$ cat src/rtl/simd_vec_mem_responder_pkg.sv
// Shared widths, lane helpers and state encoding for the SIMD memory responder.
package simd_pkg;
    localparam int DATA_W = 32;
    localparam int LANES  = 4;
    localparam int VEC_W  = DATA_W * LANES;
    localparam int OFF_W  = 2;

    localparam logic [OFF_W-1:0] FIRST_LANE = '0;
    localparam logic [OFF_W-1:0] LAST_LANE  = OFF_W'(LANES - 1);

    typedef enum logic [1:0] {
        ST_IDLE = 2'd0,
        ST_BEAT = 2'd1,
        ST_RESP = 2'd2
    } state_t;

    // Extract 32-bit lane idx from a 128-bit vector.
    function automatic logic [DATA_W-1:0] lane_of(input logic [VEC_W-1:0] v,
                                                  input logic [OFF_W-1:0] idx);
        return v[idx*DATA_W +: DATA_W];
    endfunction
endpackage

$ cat src/rtl/simd_vec_mem_responder_if.sv
// Request/response bus between the SIMD processor and the memory responder.
interface simd_vec_mem_responder_if #(parameter int ADDR_W = 4);
    import simd_pkg::*;

    logic              req_valid;
    logic              req_ready;
    logic              req_write;
    logic              req_vec;
    logic [ADDR_W-1:0] req_addr;
    logic [VEC_W-1:0]  req_wdata;
    logic              rsp_valid;
    logic              rsp_ready;
    logic [VEC_W-1:0]  rsp_rdata;

    modport master (
        output req_valid, req_write, req_vec, req_addr, req_wdata, rsp_ready,
        input  req_ready, rsp_valid, rsp_rdata
    );

    modport slave (
        input  req_valid, req_write, req_vec, req_addr, req_wdata, rsp_ready,
        output req_ready, rsp_valid, rsp_rdata
    );
endinterface

$ cat src/rtl/simd_vec_mem_responder_ram.sv
// Word memory: asynchronous read, synchronous write, contents survive reset.
module simd_word_ram
    import simd_pkg::*;
#(
    parameter int DEPTH  = 16,
    parameter int ADDR_W = 4
) (
    input  logic              clk,
    input  logic              we,
    input  logic [ADDR_W-1:0] addr,
    input  logic [DATA_W-1:0] wdata,
    output logic [DATA_W-1:0] rdata
);
    logic [DATA_W-1:0] mem [DEPTH];

    assign rdata = mem[addr];

    // Single write port, no reset so data is retained across reset.
    always_ff @(posedge clk) begin
        if (we) mem[addr] <= wdata;
    end
endmodule

$ cat src/rtl/simd_vec_mem_responder.sv
// Memory-side responder: serialises scalar/vector LD/ST into 32-bit beats
// against a local word RAM and returns an assembled 128-bit response.
module simd_vec_mem_responder
    import simd_pkg::*;
#(
    parameter int DEPTH  = 16,
    parameter int ADDR_W = 4
) (
    input  logic                   clk,
    input  logic                   reset,
    simd_vec_mem_responder_if.slave bus,
    output logic [OFF_W-1:0]       offset,
    output logic [DATA_W-1:0]      mem_write_data,
    output logic                   busy
);
    state_t            state, state_nxt;
    logic              wr_q, vec_q;
    logic [ADDR_W-1:0] addr_q;
    logic [VEC_W-1:0]  wdata_q;
    logic [VEC_W-1:0]  asm_q, asm_nxt;
    logic [VEC_W-1:0]  rdata_q;
    logic              accept, last_beat, ram_we;
    logic [ADDR_W-1:0] ram_addr;
    logic [DATA_W-1:0] ram_wdata, ram_rdata;

    assign accept    = (state == ST_IDLE) && bus.req_valid;
    assign last_beat = vec_q ? (offset == LAST_LANE) : (offset == FIRST_LANE);
    // Narrow add wraps modulo DEPTH (15 -> 0 for a vector at the top).
    assign ram_addr  = addr_q + ADDR_W'(offset);
    assign ram_we    = (state == ST_BEAT) && wr_q;
    assign ram_wdata = lane_of(wdata_q, offset);

    assign bus.req_ready = (state == ST_IDLE);
    assign bus.rsp_valid = (state == ST_RESP);
    assign bus.rsp_rdata = rdata_q;
    assign busy          = (state != ST_IDLE);
    assign mem_write_data = ram_we ? ram_wdata : '0;

    simd_word_ram #(.DEPTH(DEPTH), .ADDR_W(ADDR_W)) u_ram (
        .clk   (clk),
        .we    (ram_we),
        .addr  (ram_addr),
        .wdata (ram_wdata),
        .rdata (ram_rdata)
    );

    // Assembly register with the current beat's read word merged in.
    always_comb begin
        asm_nxt = asm_q;
        asm_nxt[offset*DATA_W +: DATA_W] = ram_rdata;
    end

    // State register.
    always_ff @(posedge clk or negedge reset) begin
        if (!reset) state <= ST_IDLE;
        else        state <= state_nxt;
    end

    // Next-state decode.
    always_comb begin
        state_nxt = state;
        case (state)
            ST_IDLE: if (accept)        state_nxt = ST_BEAT;
            ST_BEAT: if (last_beat)     state_nxt = ST_RESP;
            ST_RESP: if (bus.rsp_ready) state_nxt = ST_IDLE;
            default:                    state_nxt = ST_IDLE;
        endcase
    end

    // Request latch, beat counter and response assembly.
    always_ff @(posedge clk or negedge reset) begin
        if (!reset) begin
            wr_q    <= 1'b0;
            vec_q   <= 1'b0;
            addr_q  <= '0;
            wdata_q <= '0;
            asm_q   <= '0;
            rdata_q <= '0;
            offset  <= '0;
        end else begin
            case (state)
                ST_IDLE: begin
                    if (accept) begin
                        wr_q    <= bus.req_write;
                        vec_q   <= bus.req_vec;
                        addr_q  <= bus.req_addr;
                        wdata_q <= bus.req_wdata;
                        asm_q   <= '0;
                        offset  <= '0;
                    end
                end
                ST_BEAT: begin
                    if (!wr_q) asm_q <= asm_nxt;
                    // rsp_rdata only moves on entry to RESP, never mid-burst.
                    if (last_beat) rdata_q <= wr_q ? '0 : asm_nxt;
                    else           offset  <= offset + 1'b1;
                end
                default: ;
            endcase
        end
    end
endmodule
$ cat src/flat_wrapper.sv
// flat-port wrapper written by rule: the top's interface ports become plain ports
module simd_vec_mem_responder_flat import simd_pkg::*;
#(
    parameter int DEPTH  = 16,
    parameter int ADDR_W = 4
)
  (clk, reset, offset, mem_write_data, busy, bus_req_valid, bus_req_write, bus_req_vec, bus_req_addr, bus_req_wdata, bus_rsp_ready, bus_req_ready, bus_rsp_valid, bus_rsp_rdata);
  simd_vec_mem_responder_if #(.ADDR_W(ADDR_W)) bus_i ();
  input  logic clk;
  input  logic reset;
  output logic [OFF_W-1:0] offset;
  output logic [DATA_W-1:0] mem_write_data;
  output logic busy;
  input wire logic [$bits(bus_i.req_valid)-1:0] bus_req_valid;
  input wire logic [$bits(bus_i.req_write)-1:0] bus_req_write;
  input wire logic [$bits(bus_i.req_vec)-1:0] bus_req_vec;
  input wire logic [$bits(bus_i.req_addr)-1:0] bus_req_addr;
  input wire logic [$bits(bus_i.req_wdata)-1:0] bus_req_wdata;
  input wire logic [$bits(bus_i.rsp_ready)-1:0] bus_rsp_ready;
  output wire logic [$bits(bus_i.req_ready)-1:0] bus_req_ready;
  output wire logic [$bits(bus_i.rsp_valid)-1:0] bus_rsp_valid;
  output wire logic [$bits(bus_i.rsp_rdata)-1:0] bus_rsp_rdata;
  assign bus_i.req_valid = bus_req_valid;
  assign bus_i.req_write = bus_req_write;
  assign bus_i.req_vec = bus_req_vec;
  assign bus_i.req_addr = bus_req_addr;
  assign bus_i.req_wdata = bus_req_wdata;
  assign bus_i.rsp_ready = bus_rsp_ready;
  assign bus_req_ready = bus_i.req_ready;
  assign bus_rsp_valid = bus_i.rsp_valid;
  assign bus_rsp_rdata = bus_i.rsp_rdata;
  simd_vec_mem_responder #(.DEPTH(DEPTH), .ADDR_W(ADDR_W)) u_core (.clk(clk), .reset(reset), .bus(bus_i), .offset(offset), .mem_write_data(mem_write_data), .busy(busy));
endmodule
$ cat config.mk
export PLATFORM = asap7
export DESIGN_NAME = simd_vec_mem_responder_flat
export DESIGN_NICKNAME = d
export VERILOG_FILES = /design/src/rtl/simd_vec_mem_responder_pkg.sv /design/src/rtl/simd_vec_mem_responder_if.sv /design/src/rtl/simd_vec_mem_responder_ram.sv /design/src/rtl/simd_vec_mem_responder.sv /design/src/flat_wrapper.sv
export SDC_FILE = /design/constraint.sdc
export NUM_CORES = 1
export LEC_CHECK = 0
export BUFFER_PORTS_ARGS = -buffer_cell BUFx2_ASAP7_75t_R
export CORE_MARGIN = 3
export CORE_UTILIZATION = 45
export CORNER = TC
export DETAILED_ROUTE_END_ITERATION = 7
export REMOVE_ABC_BUFFERS = 1
export SLEW_MARGIN = 20
export SYNTH_ARGS = -nofsm -noshare
export SYNTH_HDL_FRONTEND = slang
export SYNTH_HIERARCHICAL = 1
export SYNTH_MINIMUM_KEEP_SIZE = 0
export SYNTH_SLANG_ARGS = --single-unit
$ cat constraint.sdc
# times in ps, capacitances in fF
create_clock -name clk -period 820 [get_ports clk]
set_input_delay 41 -clock clk [delete_from_list [all_inputs] [get_ports clk]]
set_output_delay 41 -clock clk [all_outputs]
set_load 5 [all_outputs]
==> results.yml, run 1 <==
run_status:
  outcome: "finished, final reports clean"
pwr:
  seq_power_share: 0.324
  power_per_cell_area_nw_per_um2: 11700
  p_sw_frac: 0.409
  power_frac_clock: 0.117
  peakVddDrop_v: 0.00580
  internal_power_uw: 4870
  switching_power_uw: 3370
  static-leakage-power_uw: 0.526
  combPwrFrac: 0.559
route:
  drt_wl_total_mm: 15.3
  antenna_left: 0
  drc_errors: 0
  vias: 43338
  wire_per_inst_um: 2.59
  viasPerCell: 7.37
  drt_iter0_markers: 1314
  dr.pass1.iters: 4
clock_tree:
  clkSinkCount: 906
  numCtsBuffers: 51
  clk_pin_slew_ps: 19
  cts.hold.buffers_added: 474
  htreeDepth: 2
  cts_tree: "done"
  clock-root-buffer: "BUFx8"
  clk_latency_ps: 109
  post-cts-setup-buffers: 0
  clockBufferDepth: 3
yosys:
  syn-cell-area_um2: 631
  ys_ff_latch: 906
  avgSynthCellArea_um2: 0.137
  ys.flop_type: "DFFHQNx1"
  yosys_warnings: 34
  syn_inst: 4598
  yosysSeqAreaShare: 0.473
  synth_cell_types: 36
  async_reset_ff_frac: 0.435
timing:
  hold_violations: 0
  fin_hold_ws_ps: 10.5
  max_slew.worst_pin.slew_ps: 253
  slew_headroom: 0.208
  clock_skew_ps: 13.3
  fin_setup_tns_ps: 0
  period_minus_slack_ps: 656
  fmax_ghz: 1.52
  post-route-period-util: 0.800
  rsz0062_at_grt: "no"
  setup_viol: 0
  drv_slew: 0
die:
  rows: 137
  initial_core_util: 0.456
  die_w_um: 43.4
  io_pins: 303
  die_height_um: 43.4
  coreArea_um2: 1380
  design.die.area_um2: 1890
layout:
  layout_common_cells: "788 x BUFx2, 757 x AO21x1, 616 x INVx1, 552 x NOR2x1, 512 x DFFHQNx1"
  fill_cells: 7245
  stdcell_count: 5882
  layout_commonest_cell: "BUFx2"
  finalCoreUtilization: 0.508
  layout-drive-gt1-share: 0.290
  syn_to_final_growth_pct: 11.3
  diodes: 0
  nets: 5636
placed_design:
  post-dp-hpwl_mm: 8.98
  gp_congestion: 0.554
  dp.cells: 5305
  io_buffers: 302
worst_setup_path:
  critPathSlowestCell: "DFFASRHQNx1"
  cp_data_required_time_ps: 779
  end_kind: "output port"
  crit_fanout: 47
  cp_cell_sequence: "BUFx3 > BUFx6f > BUFx16f > OA211x2 > AO21x1 > AND2x2 > BUFx2"
  critPathKind: "reg2out"
  cp_slowest_stage_delay_ps: 70
  cp.arrival_ps: 615
  start_kind: "register"
grt:
  grtUsageTotal: 0.0929
  grt_pass1_vias: 38249
  grt_pass1_wl_mm: 22.5
  grt_start_max_net_pins: 138
  grt_overflow_total: 0
flow_run:
  drv_cap: 0
hold_path:
  hp-class: "in2reg"
## worst paths after layout
path	cells past startpoint	endpoint	slack, ps	from
max	7	mem_write_data[8]	164	u_core/offset[0]$_DFFE_PN0P_
min	5	u_core/wdata_q[114]$_DFFE_PN0P_	10	bus_req_wdata[114]
max reg2reg	10	u_core/bus.rsp_rdata[34]$_DFFE_PN0P_	221	u_core/offset[0]$_DFFE_PN0P_
min reg2reg	1	u_core/bus.rsp_rdata[123]$_DFFE_PN0P_	56	u_core/bus.rsp_rdata[123]$_DFFE_PN0P_
max in group asynchronous	6	u_core/asm_q[34]$_DFFE_PN0P_	697	reset
min in group asynchronous	5	u_core/bus.rsp_rdata[27]$_DFFE_PN0P_	16	reset
## synthesized netlist by cell type, types with 2 or more instances
| cell | number | area share |
|---|---|---|
| NAND2x1 | 362 | 0.050 |
| AO21x2 | 25 | 0.0040 |
| OR4x1 | 2 | 0.00032 |
| AO21x1 | 757 | 0.10 |
| OAI22x1 | 128 | 0.030 |
| XOR2x2 | 2 | 0.00051 |
| BUFx4f | 15 | 0.0028 |
| BUFx6f | 36 | 0.0083 |
| BUFx2 | 235 | 0.027 |
| DFFHQNx1 | 512 | 0.24 |
| OA211x2 | 289 | 0.053 |
| OA21x2 | 64 | 0.010 |
| DFFASRHQNx1 | 394 | 0.24 |
| INVx2 | 4 | 0.00037 |
| AND3x1 | 73 | 0.010 |
| AND5x1 | 8 | 0.0015 |
| AND4x1 | 2 | 0.00032 |
| AND2x2 | 168 | 0.023 |
| AND2x4 | 32 | 0.0074 |
| BUFx3 | 59 | 0.0082 |
| BUFx5 | 2 | 0.00037 |
| INVx1 | 617 | 0.043 |
| AO32x1 | 128 | 0.024 |
| NOR2x1 | 552 | 0.077 |
| OA33x2 | 64 | 0.015 |
| BUFx12f | 56 | 0.023 |
| OR2x2 | 3 | 0.00042 |
## critical path, delay by kind of cell, from the launching register on
| kind | cells | cell delay (ps) |
|---|---|---|
| AO/OA/AOI/OAI | 2 | 126 |
| flip-flops | 1 | 70 |
| buffers and inverters | 4 | 186 |
| AND/OR/NAND/NOR | 1 | 40 |
## per-stage QoR
stage	power (uW)	instance area (um2)	setup slack, ps
2_1_floorplan	6370	604	-1109
3_3_place_gp	7160	644	246
3_5_place_dp	7180	644	246
4_1_cts	8220	699	191
5_1_grt	8550	702	141
6_report	8250	702	164
## layer usage
layer  GRT usage  wire, um  share of wire  up-vias
M1             -         -              -    16642
M2         0.226      6300           0.41    24099
M6             0         0              0        0
M3         0.187      7190           0.47     2360
M5        0.0160       392          0.026        0
M7             0         0              0        -
M4        0.0223      1380          0.090      237
## power by group through the flow
stage                     combinational, uW  clock, uW  sequential [uW]
after floorplan                        3660          0             2710
after global placement                 4450          0             2720
after detailed placement               4460          0             2720
after CTS                              4570        973             2680
after global routing                   4830       1010             2710
final                                  4610        963             2680
## logic make-up (layout without fill, tap and decap cells)
group,count (synthesis),count (layout),synth area share
AO/OA/AOI/OAI,1457,1457,0.241
flip-flops,906,906,0.473
other,1,394,0.0000693
adder cells (fa/ha/maj),1,1,0.000324
buffers and inverters,1025,1573,0.113
AND/OR/NAND/NOR,1205,1205,0.171
XOR/XNOR,3,3,0.000763
## cell type report
class                      instances  area (um2)  area share
inverter                         622        27.3      0.0389
sequential                       906         299       0.426
clock inverter                    14        1.34     0.00191
tap                              343        10.0      0.0143
clock buffer                      81        19.4      0.0277
multi-input combinational       2666         261       0.371
tie                              394        17.2      0.0246
timing repair buffer             856        67.2      0.0958
## flip-flops by register name, summed over array words and instances, names as in the netlist
name and cells:
u_core/bus.rsp_rdata 128, u_core/wdata_q 128, u_core/vec_q 1, u_core/wr_q 1, u_core/asm_q 128, u_core/offset 2, u_core/addr_q 4, u_core/u_ram/mem 512
u_core/state 2
Note: power is estimated with default switching activity, not from simulation.
==> run 2, diff against run 1 <==
clock period = 620 ps   (was 820 ps; I/O delays follow)
==> run 2 against run 1 <==
Core utilization increased by 0.70 points. Non-clock buffer count grew 126. Global-route usage shrank 0.061 points. Clock power is 36% higher. Clock skew fell by 0.46 ps. Cell area up 1.4%. Register-to-register slack got worse by 140 ps. Critical endpoint unchanged. Highest routed layer is now M7.
==> results.yml, run 2 (synthesis results as in run 1) <==
timing:
  fmax_ghz: 1.66
  fin_setup_tns_ps: 0
  post-route-period-util: 0.972
  hold_violations: 0
  max_slew.worst_pin.slew_ps: 293
  drv_slew: 0
  finalWorstSetupSlack_ps: 17.6
  clock_skew_ps: 12.8
  rsz0062_at_grt: "no"
  setup_viol: 0
  slew_headroom: 0.0846
  period_minus_slack_ps: 602
pwr:
  combPwrFrac: 0.558
  power_frac_clock: 0.119
  power_per_cell_area_nw_per_um2: 15400
  static-leakage-power_uw: 0.536
  seq_power_share: 0.322
  peakVddDrop_v: 0.00889
  switching_power_uw: 4450
  internal_power_uw: 6530
  p_sw_frac: 0.406
worst_setup_path:
  start_kind: "register"
  r2r_cells: 12
  critPathKind: "reg2out"
  cp_data_required_time_ps: 589
  reg2reg_to: "u_core/bus.rsp_rdata[90]$_DFFE_PN0P_"
  r2r_setup_slack_ps: 80
  cp_slowest_stage_delay_ps: 81
  cpLargestDelayFamily: "buffers and inverters"
  crit_fanout: 56
  cp.arrival_ps: 571
  critPathSlowestCell: "DFFASRHQNx1"
  critPathBufInv: 4
  rr_startpoint: "u_core/offset[0]$_DFFE_PN0P_"
  cp_cell_sequence: "BUFx4f > BUFx10 > BUFx24 > OA211x2 > AO21x2 > AND2x2 > BUFx2"
  end_kind: "output port"
die:
  initial_core_util: 0.456
  io_pins: 303
  die_w_um: 43.4
  coreArea_um2: 1380
  design.die.area_um2: 1890
  die_height_um: 43.4
  rows: 137
layout:
  syn_to_final_growth_pct: 12.8
  stdcell_count: 6008
  diodes: 0
  layout-drive-gt1-share: 0.309
  layout_common_cells: "890 x BUFx2, 741 x AO21x1, 616 x INVx1, 552 x NOR2x1, 512 x DFFHQNx1"
  fin_area_um2: 712
  largest_reg_flops: 512
  layout_commonest_cell: "BUFx2"
  regMostFlops: "u_core/u_ram/mem"
  nets: 5762
route:
  dr.pass1.iters: 4
  antenna_left: 0
  vias: 43777
  routed.top_layer: "M7"
  drt_wl_total_mm: 15.2
  drt_iter0_markers: 1341
  drc_errors: 0
  m4_length_mm: 1.34
  route.m3.wl_mm: 7.11
  wire_per_inst_um: 2.52
  drt-m2-wl_mm: 6.31
  viasPerCell: 7.29
grt:
  grt_pass1_vias: 38924
  grt_pass1_wl_mm: 22.4
  grtUsageTotal: 0.0922
  grt_start_max_net_pins: 138
  grt_overflow_total: 0
clock_tree:
  clk_latency_ps: 109
  clock-root-buffer: "BUFx8"
  clockBufferDepth: 3
  cts_tree: "done"
  htreeDepth: 2
  post-cts-setup-buffers: 0
  clk_pin_slew_ps: 19
  clkSinkCount: 906
  numCtsBuffers: 51
placed_design:
  dp.cells: 5333
  io_buffers: 302
  pre_cts_ws_ps: 90.6
  dpl_cell_area_um2: 647
  post-dp-hpwl_mm: 9.10
  gp_congestion: 0.560
hold_path:
  hold_depth: 6
  hp-start: "bus_req_addr[3]"
  hp-class: "in2reg"
  holdPathEnd: "u_core/addr_q[3]$_DFFE_PN0P_"
run_status:
  outcome: "finished, final reports clean"
flow_run:
  drv_cap: 0
[run 2: cell count changes in the layout (fill, tap and decap cells not counted), moves of 3 or more]
| cell | previous run | this run |
|---|---|---|
| BUFx2 | 788 | 890 |
| BUFx3 | 45 | 71 |
| AO21x1 | 757 | 741 |
| AO21x2 | 25 | 41 |
| BUFx10 | 3 | 10 |
| BUFx6f | 28 | 23 |
| BUFx5 | 5 | 1 |
| INVx2 | 4 | 7 |
[run 2: area by class of cell]
type	count	area (um2)
repair buffers	982	75.9
fillers	7211	671
well taps	343	10.0
clock buffers	80	20.4
multi-input cells	2666	261
tie cells	394	17.2
inverters	622	27.3
flip-flops and latches	906	299
clock inverters	15	1.12
[run 2: metal layers]
layer	global-route usage	vias to the layer above
M7	0.000495	-
M6	0	2
M5	0.0159	4
M4	0.0220	247
M3	0.183	2249
M2	0.228	24381
M1	-	16894
[run 2: worst max path at each step]
stage	start	endpoint	slack, ps	depth (start not counted)
after floorplan	u_core/offset[0]$_DFFE_PN0P_	u_core/u_ram/mem[11][0]$_DFFE_PP_	-1309	4
after global placement	u_core/offset[0]$_DFFE_PN0P_	u_core/bus.rsp_rdata[65]$_DFFE_PN0P_	95	12
after detailed placement	u_core/offset[0]$_DFFE_PN0P_	u_core/bus.rsp_rdata[33]$_DFFE_PN0P_	91	12
after CTS	u_core/offset[0]$_DFFE_PN0P_	mem_write_data[2]	7	6
after global routing	u_core/offset[0]$_DFFE_PN0P_	mem_write_data[8]	4	7
final	u_core/offset[0]$_DFFE_PN0P_	mem_write_data[8]	18	7
[run 2: through the flow]
step | hold slack [ps] | total power (uW) | util
after CTS | 0.000763 | 11000 | 0.514
after detailed placement | 47.9 | 9490 | 0.468
after global routing | 0.743 | 11400 | 0.515
final | 9.59 | 11000 | 0.515
after global placement | 48.0 | 9470 | 0.468
after floorplan | 9.84 | 7900 | -
[run 2: power groups by stage]
stage / registers [uW] / logic, uW / clock network (uW)
floorplan: 3500 / 4400 / 0
global placement: 3590 / 5880 / 0
detailed placement: 3590 / 5900 / 0
CTS: 3540 / 6110 / 1320
global route: 3580 / 6430 / 1370
finish: 3540 / 6130 / 1310
[run 2: worst register-to-register path: cells and delay by family (launching register included)]
kind | cells | stage delay, ps
buffers and inverters | 4 | 170
AO/OA/AOI/OAI | 4 | 110
AND/OR/NAND/NOR | 3 | 98
flip-flops | 1 | 81
XOR/XNOR | 1 | 65
[run 2: repair_timing]
item                       CTS  global route
setup endpoints to repair    0            17
hold buffers               577             1
hold endpoints to repair   284             1
==> run 3, diff against run 2 <==
PLACE_DENSITY = 0.66   (was default)
==> run 3 against run 2 <==
Fmax is 2.0% higher. Sequential power about the same. Setup slack gained 12 ps. Register-to-register slack better by 25 ps. Clock skew barely moved. Global-route usage rose by 0.19 points. Worst hold slack worse by 1.4 ps. Clock power hardly changed. Cell area rose by 0.32%. Die area unchanged. Critical endpoint is now mem_write_data[18].
==> results.yml, run 3 (synthesis results as in run 1) <==
layout:
  syn_to_final_growth_pct: 13.1
  multi_input_area_um2: 261
  regMostFlops: "u_core/u_ram/mem"
  nets: 5779
  seqCellArea_um2: 299
  layout_common_cells: "906 x BUFx2, 756 x AO21x1, 617 x INVx1, 552 x NOR2x1, 512 x DFFHQNx1"
  fin_area_um2: 714
  largest_reg_flops: 512
  diodes: 0
  fill_cells: 6766
  layout_commonest_cell: "BUFx2"
  finalCoreUtilization: 0.516
  layout-drive-gt1-share: 0.308
clock_tree:
  clkSinkCount: 906
  clk_pin_slew_ps: 19
  numCtsBuffers: 50
  clock-root-buffer: "BUFx8"
  clk_latency_ps: 112
  clockBufferDepth: 3
  post-cts-setup-buffers: 0
  cts_tree: "done"
  htreeDepth: 2
run_status:
  outcome: "finished, final reports clean"
die:
  rows: 137
  design.die.area_um2: 1890
  io_pins: 303
  die_height_um: 43.4
  die_w_um: 43.4
  initial_core_util: 0.456
  coreArea_um2: 1380
hold_path:
  hp-class: "in2async"
grt:
  grt_start_max_net_pins: 171
  grt_pass1_vias: 39641
  grtUsageTotal: 0.0942
  grt_overflow_total: 0
  grt_pass1_wl_mm: 22.9
placed_design:
  post-dp-hpwl_mm: 9.19
  io_buffers: 302
  gp_congestion: 0.558
  dpl_cell_area_um2: 647
pwr:
  p_sw_frac: 0.409
  static-leakage-power_uw: 0.539
  power_frac_clock: 0.116
  combPwrFrac: 0.561
  internal_power_uw: 6490
  peakVddDrop_v: 0.00962
  power_per_cell_area_nw_per_um2: 15400
  seq_power_share: 0.323
  switching_power_uw: 4490
route:
  drt_iter0_markers: 1413
  m4_length_mm: 1.67
  routed.top_layer: "M6"
  vias: 44160
  antenna_left: 0
  viasPerCell: 7.33
  dr.pass1.iters: 4
  drt_wl_total_mm: 15.4
  drt-m2-wl_mm: 6.05
  route.m3.wl_mm: 7.32
  wire_per_inst_um: 2.56
  drc_errors: 0
timing:
  max_slew.worst_pin.slew_ps: 246
  period_minus_slack_ps: 590
  fin_hold_ws_ps: 8.19
  hold_violations: 0
  fmax_ghz: 1.69
  rsz0062_at_grt: "no"
  slew_headroom: 0.232
  post-route-period-util: 0.952
  setup_viol: 0
  clock_skew_ps: 12.8
  drv_slew: 0
  fin_setup_tns_ps: 0
worst_setup_path:
  reg2reg_to: "u_core/bus.rsp_rdata[44]$_DFFE_PN0P_"
  critPathKind: "reg2out"
  cp.arrival_ps: 559
  r2r_setup_slack_ps: 105
  cp_cell_sequence: "BUFx10 > BUFx24 > BUFx6f > OA211x2 > AO21x1 > AND2x2 > BUFx2"
  end_kind: "output port"
  r2r_cells: 12
  cp_data_required_time_ps: 589
  rr_startpoint: "u_core/addr_q[0]$_DFFE_PN0P_"
  crit_fanout: 54
  critPathSlowestCell: "DFFASRHQNx1"
  cp_slowest_stage_delay_ps: 70
  start_kind: "register"
flow_run:
  drv_cap: 0
==> run 3: worst max-delay path by stage <==
| stage | start | end | slack [ps] | cells after the start |
|---|---|---|---|---|
| after CTS | u_core/offset[1]$_DFFE_PN0P_ | mem_write_data[14] | 23 | 7 |
| final | u_core/offset[0]$_DFFE_PN0P_ | mem_write_data[18] | 30 | 7 |
| after global routing | u_core/offset[0]$_DFFE_PN0P_ | mem_write_data[18] | 5 | 8 |
| after detailed placement | u_core/offset[0]$_DFFE_PN0P_ | u_core/bus.rsp_rdata[32]$_DFFE_PN0P_ | 105 | 12 |
| after floorplan | u_core/offset[0]$_DFFE_PN0P_ | u_core/u_ram/mem[11][0]$_DFFE_PP_ | -1309 | 4 |
| after global placement | u_core/offset[0]$_DFFE_PN0P_ | u_core/bus.rsp_rdata[64]$_DFFE_PN0P_ | 111 | 12 |
==> run 3: metal layers <==
metal / GRT usage / up-vias
M5: 0.0163 / 2
M3: 0.190 / 2621
M6: 0 / 0
M2: 0.226 / 24366
M1: - / 16927
M4: 0.0256 / 244
M7: 0 / -
==> run 3: final cells by class <==
| class | instances | share of cell area |
|---|---|---|
| sequential | 906 | 0.418 |
| multi-input combinational | 2666 | 0.365 |
| timing repair buffer | 1000 | 0.110 |
| inverter | 622 | 0.0383 |
| clock buffer | 73 | 0.0261 |
| tie | 394 | 0.0241 |
| tap | 343 | 0.0140 |
| clock inverter | 20 | 0.00388 |
==> run 3: stage by stage <==
stage          total power, uW  std cells  setup WS, ps
3_5_place_dp              9490       5329           105
4_1_cts                  10900       6017          23.2
5_1_grt                  11400       6024          5.13
3_3_place_gp              9460       5327           111
2_1_floorplan             7900       4588         -1309
6_report                 11000       6024          29.7
==> run 3: power by group through the flow <==
stage / clock (uW) / sequential (uW) / combinational, uW
final: 1280 / 3540 / 6160
after global routing: 1330 / 3580 / 6460
after CTS: 1290 / 3540 / 6120
after detailed placement: 0 / 3590 / 5900
after global placement: 0 / 3590 / 5870
after floorplan: 0 / 3500 / 4400
==> run 3: timing repair <==
action	CTS	global route
endpoints found under the hold margin	438	1
hold buffers	595	1
gates resized for setup	0	3
setup endpoints to repair	0	2
==> run 3: worst max-delay path, delay by kind of cell (launching register included) <==
kind / cells / cell delay [ps]
and+or+nand+nor: 1 / 41
AOI/OAI and AO/OA: 2 / 125
DFF: 1 / 70
buffers and inverters: 4 / 142
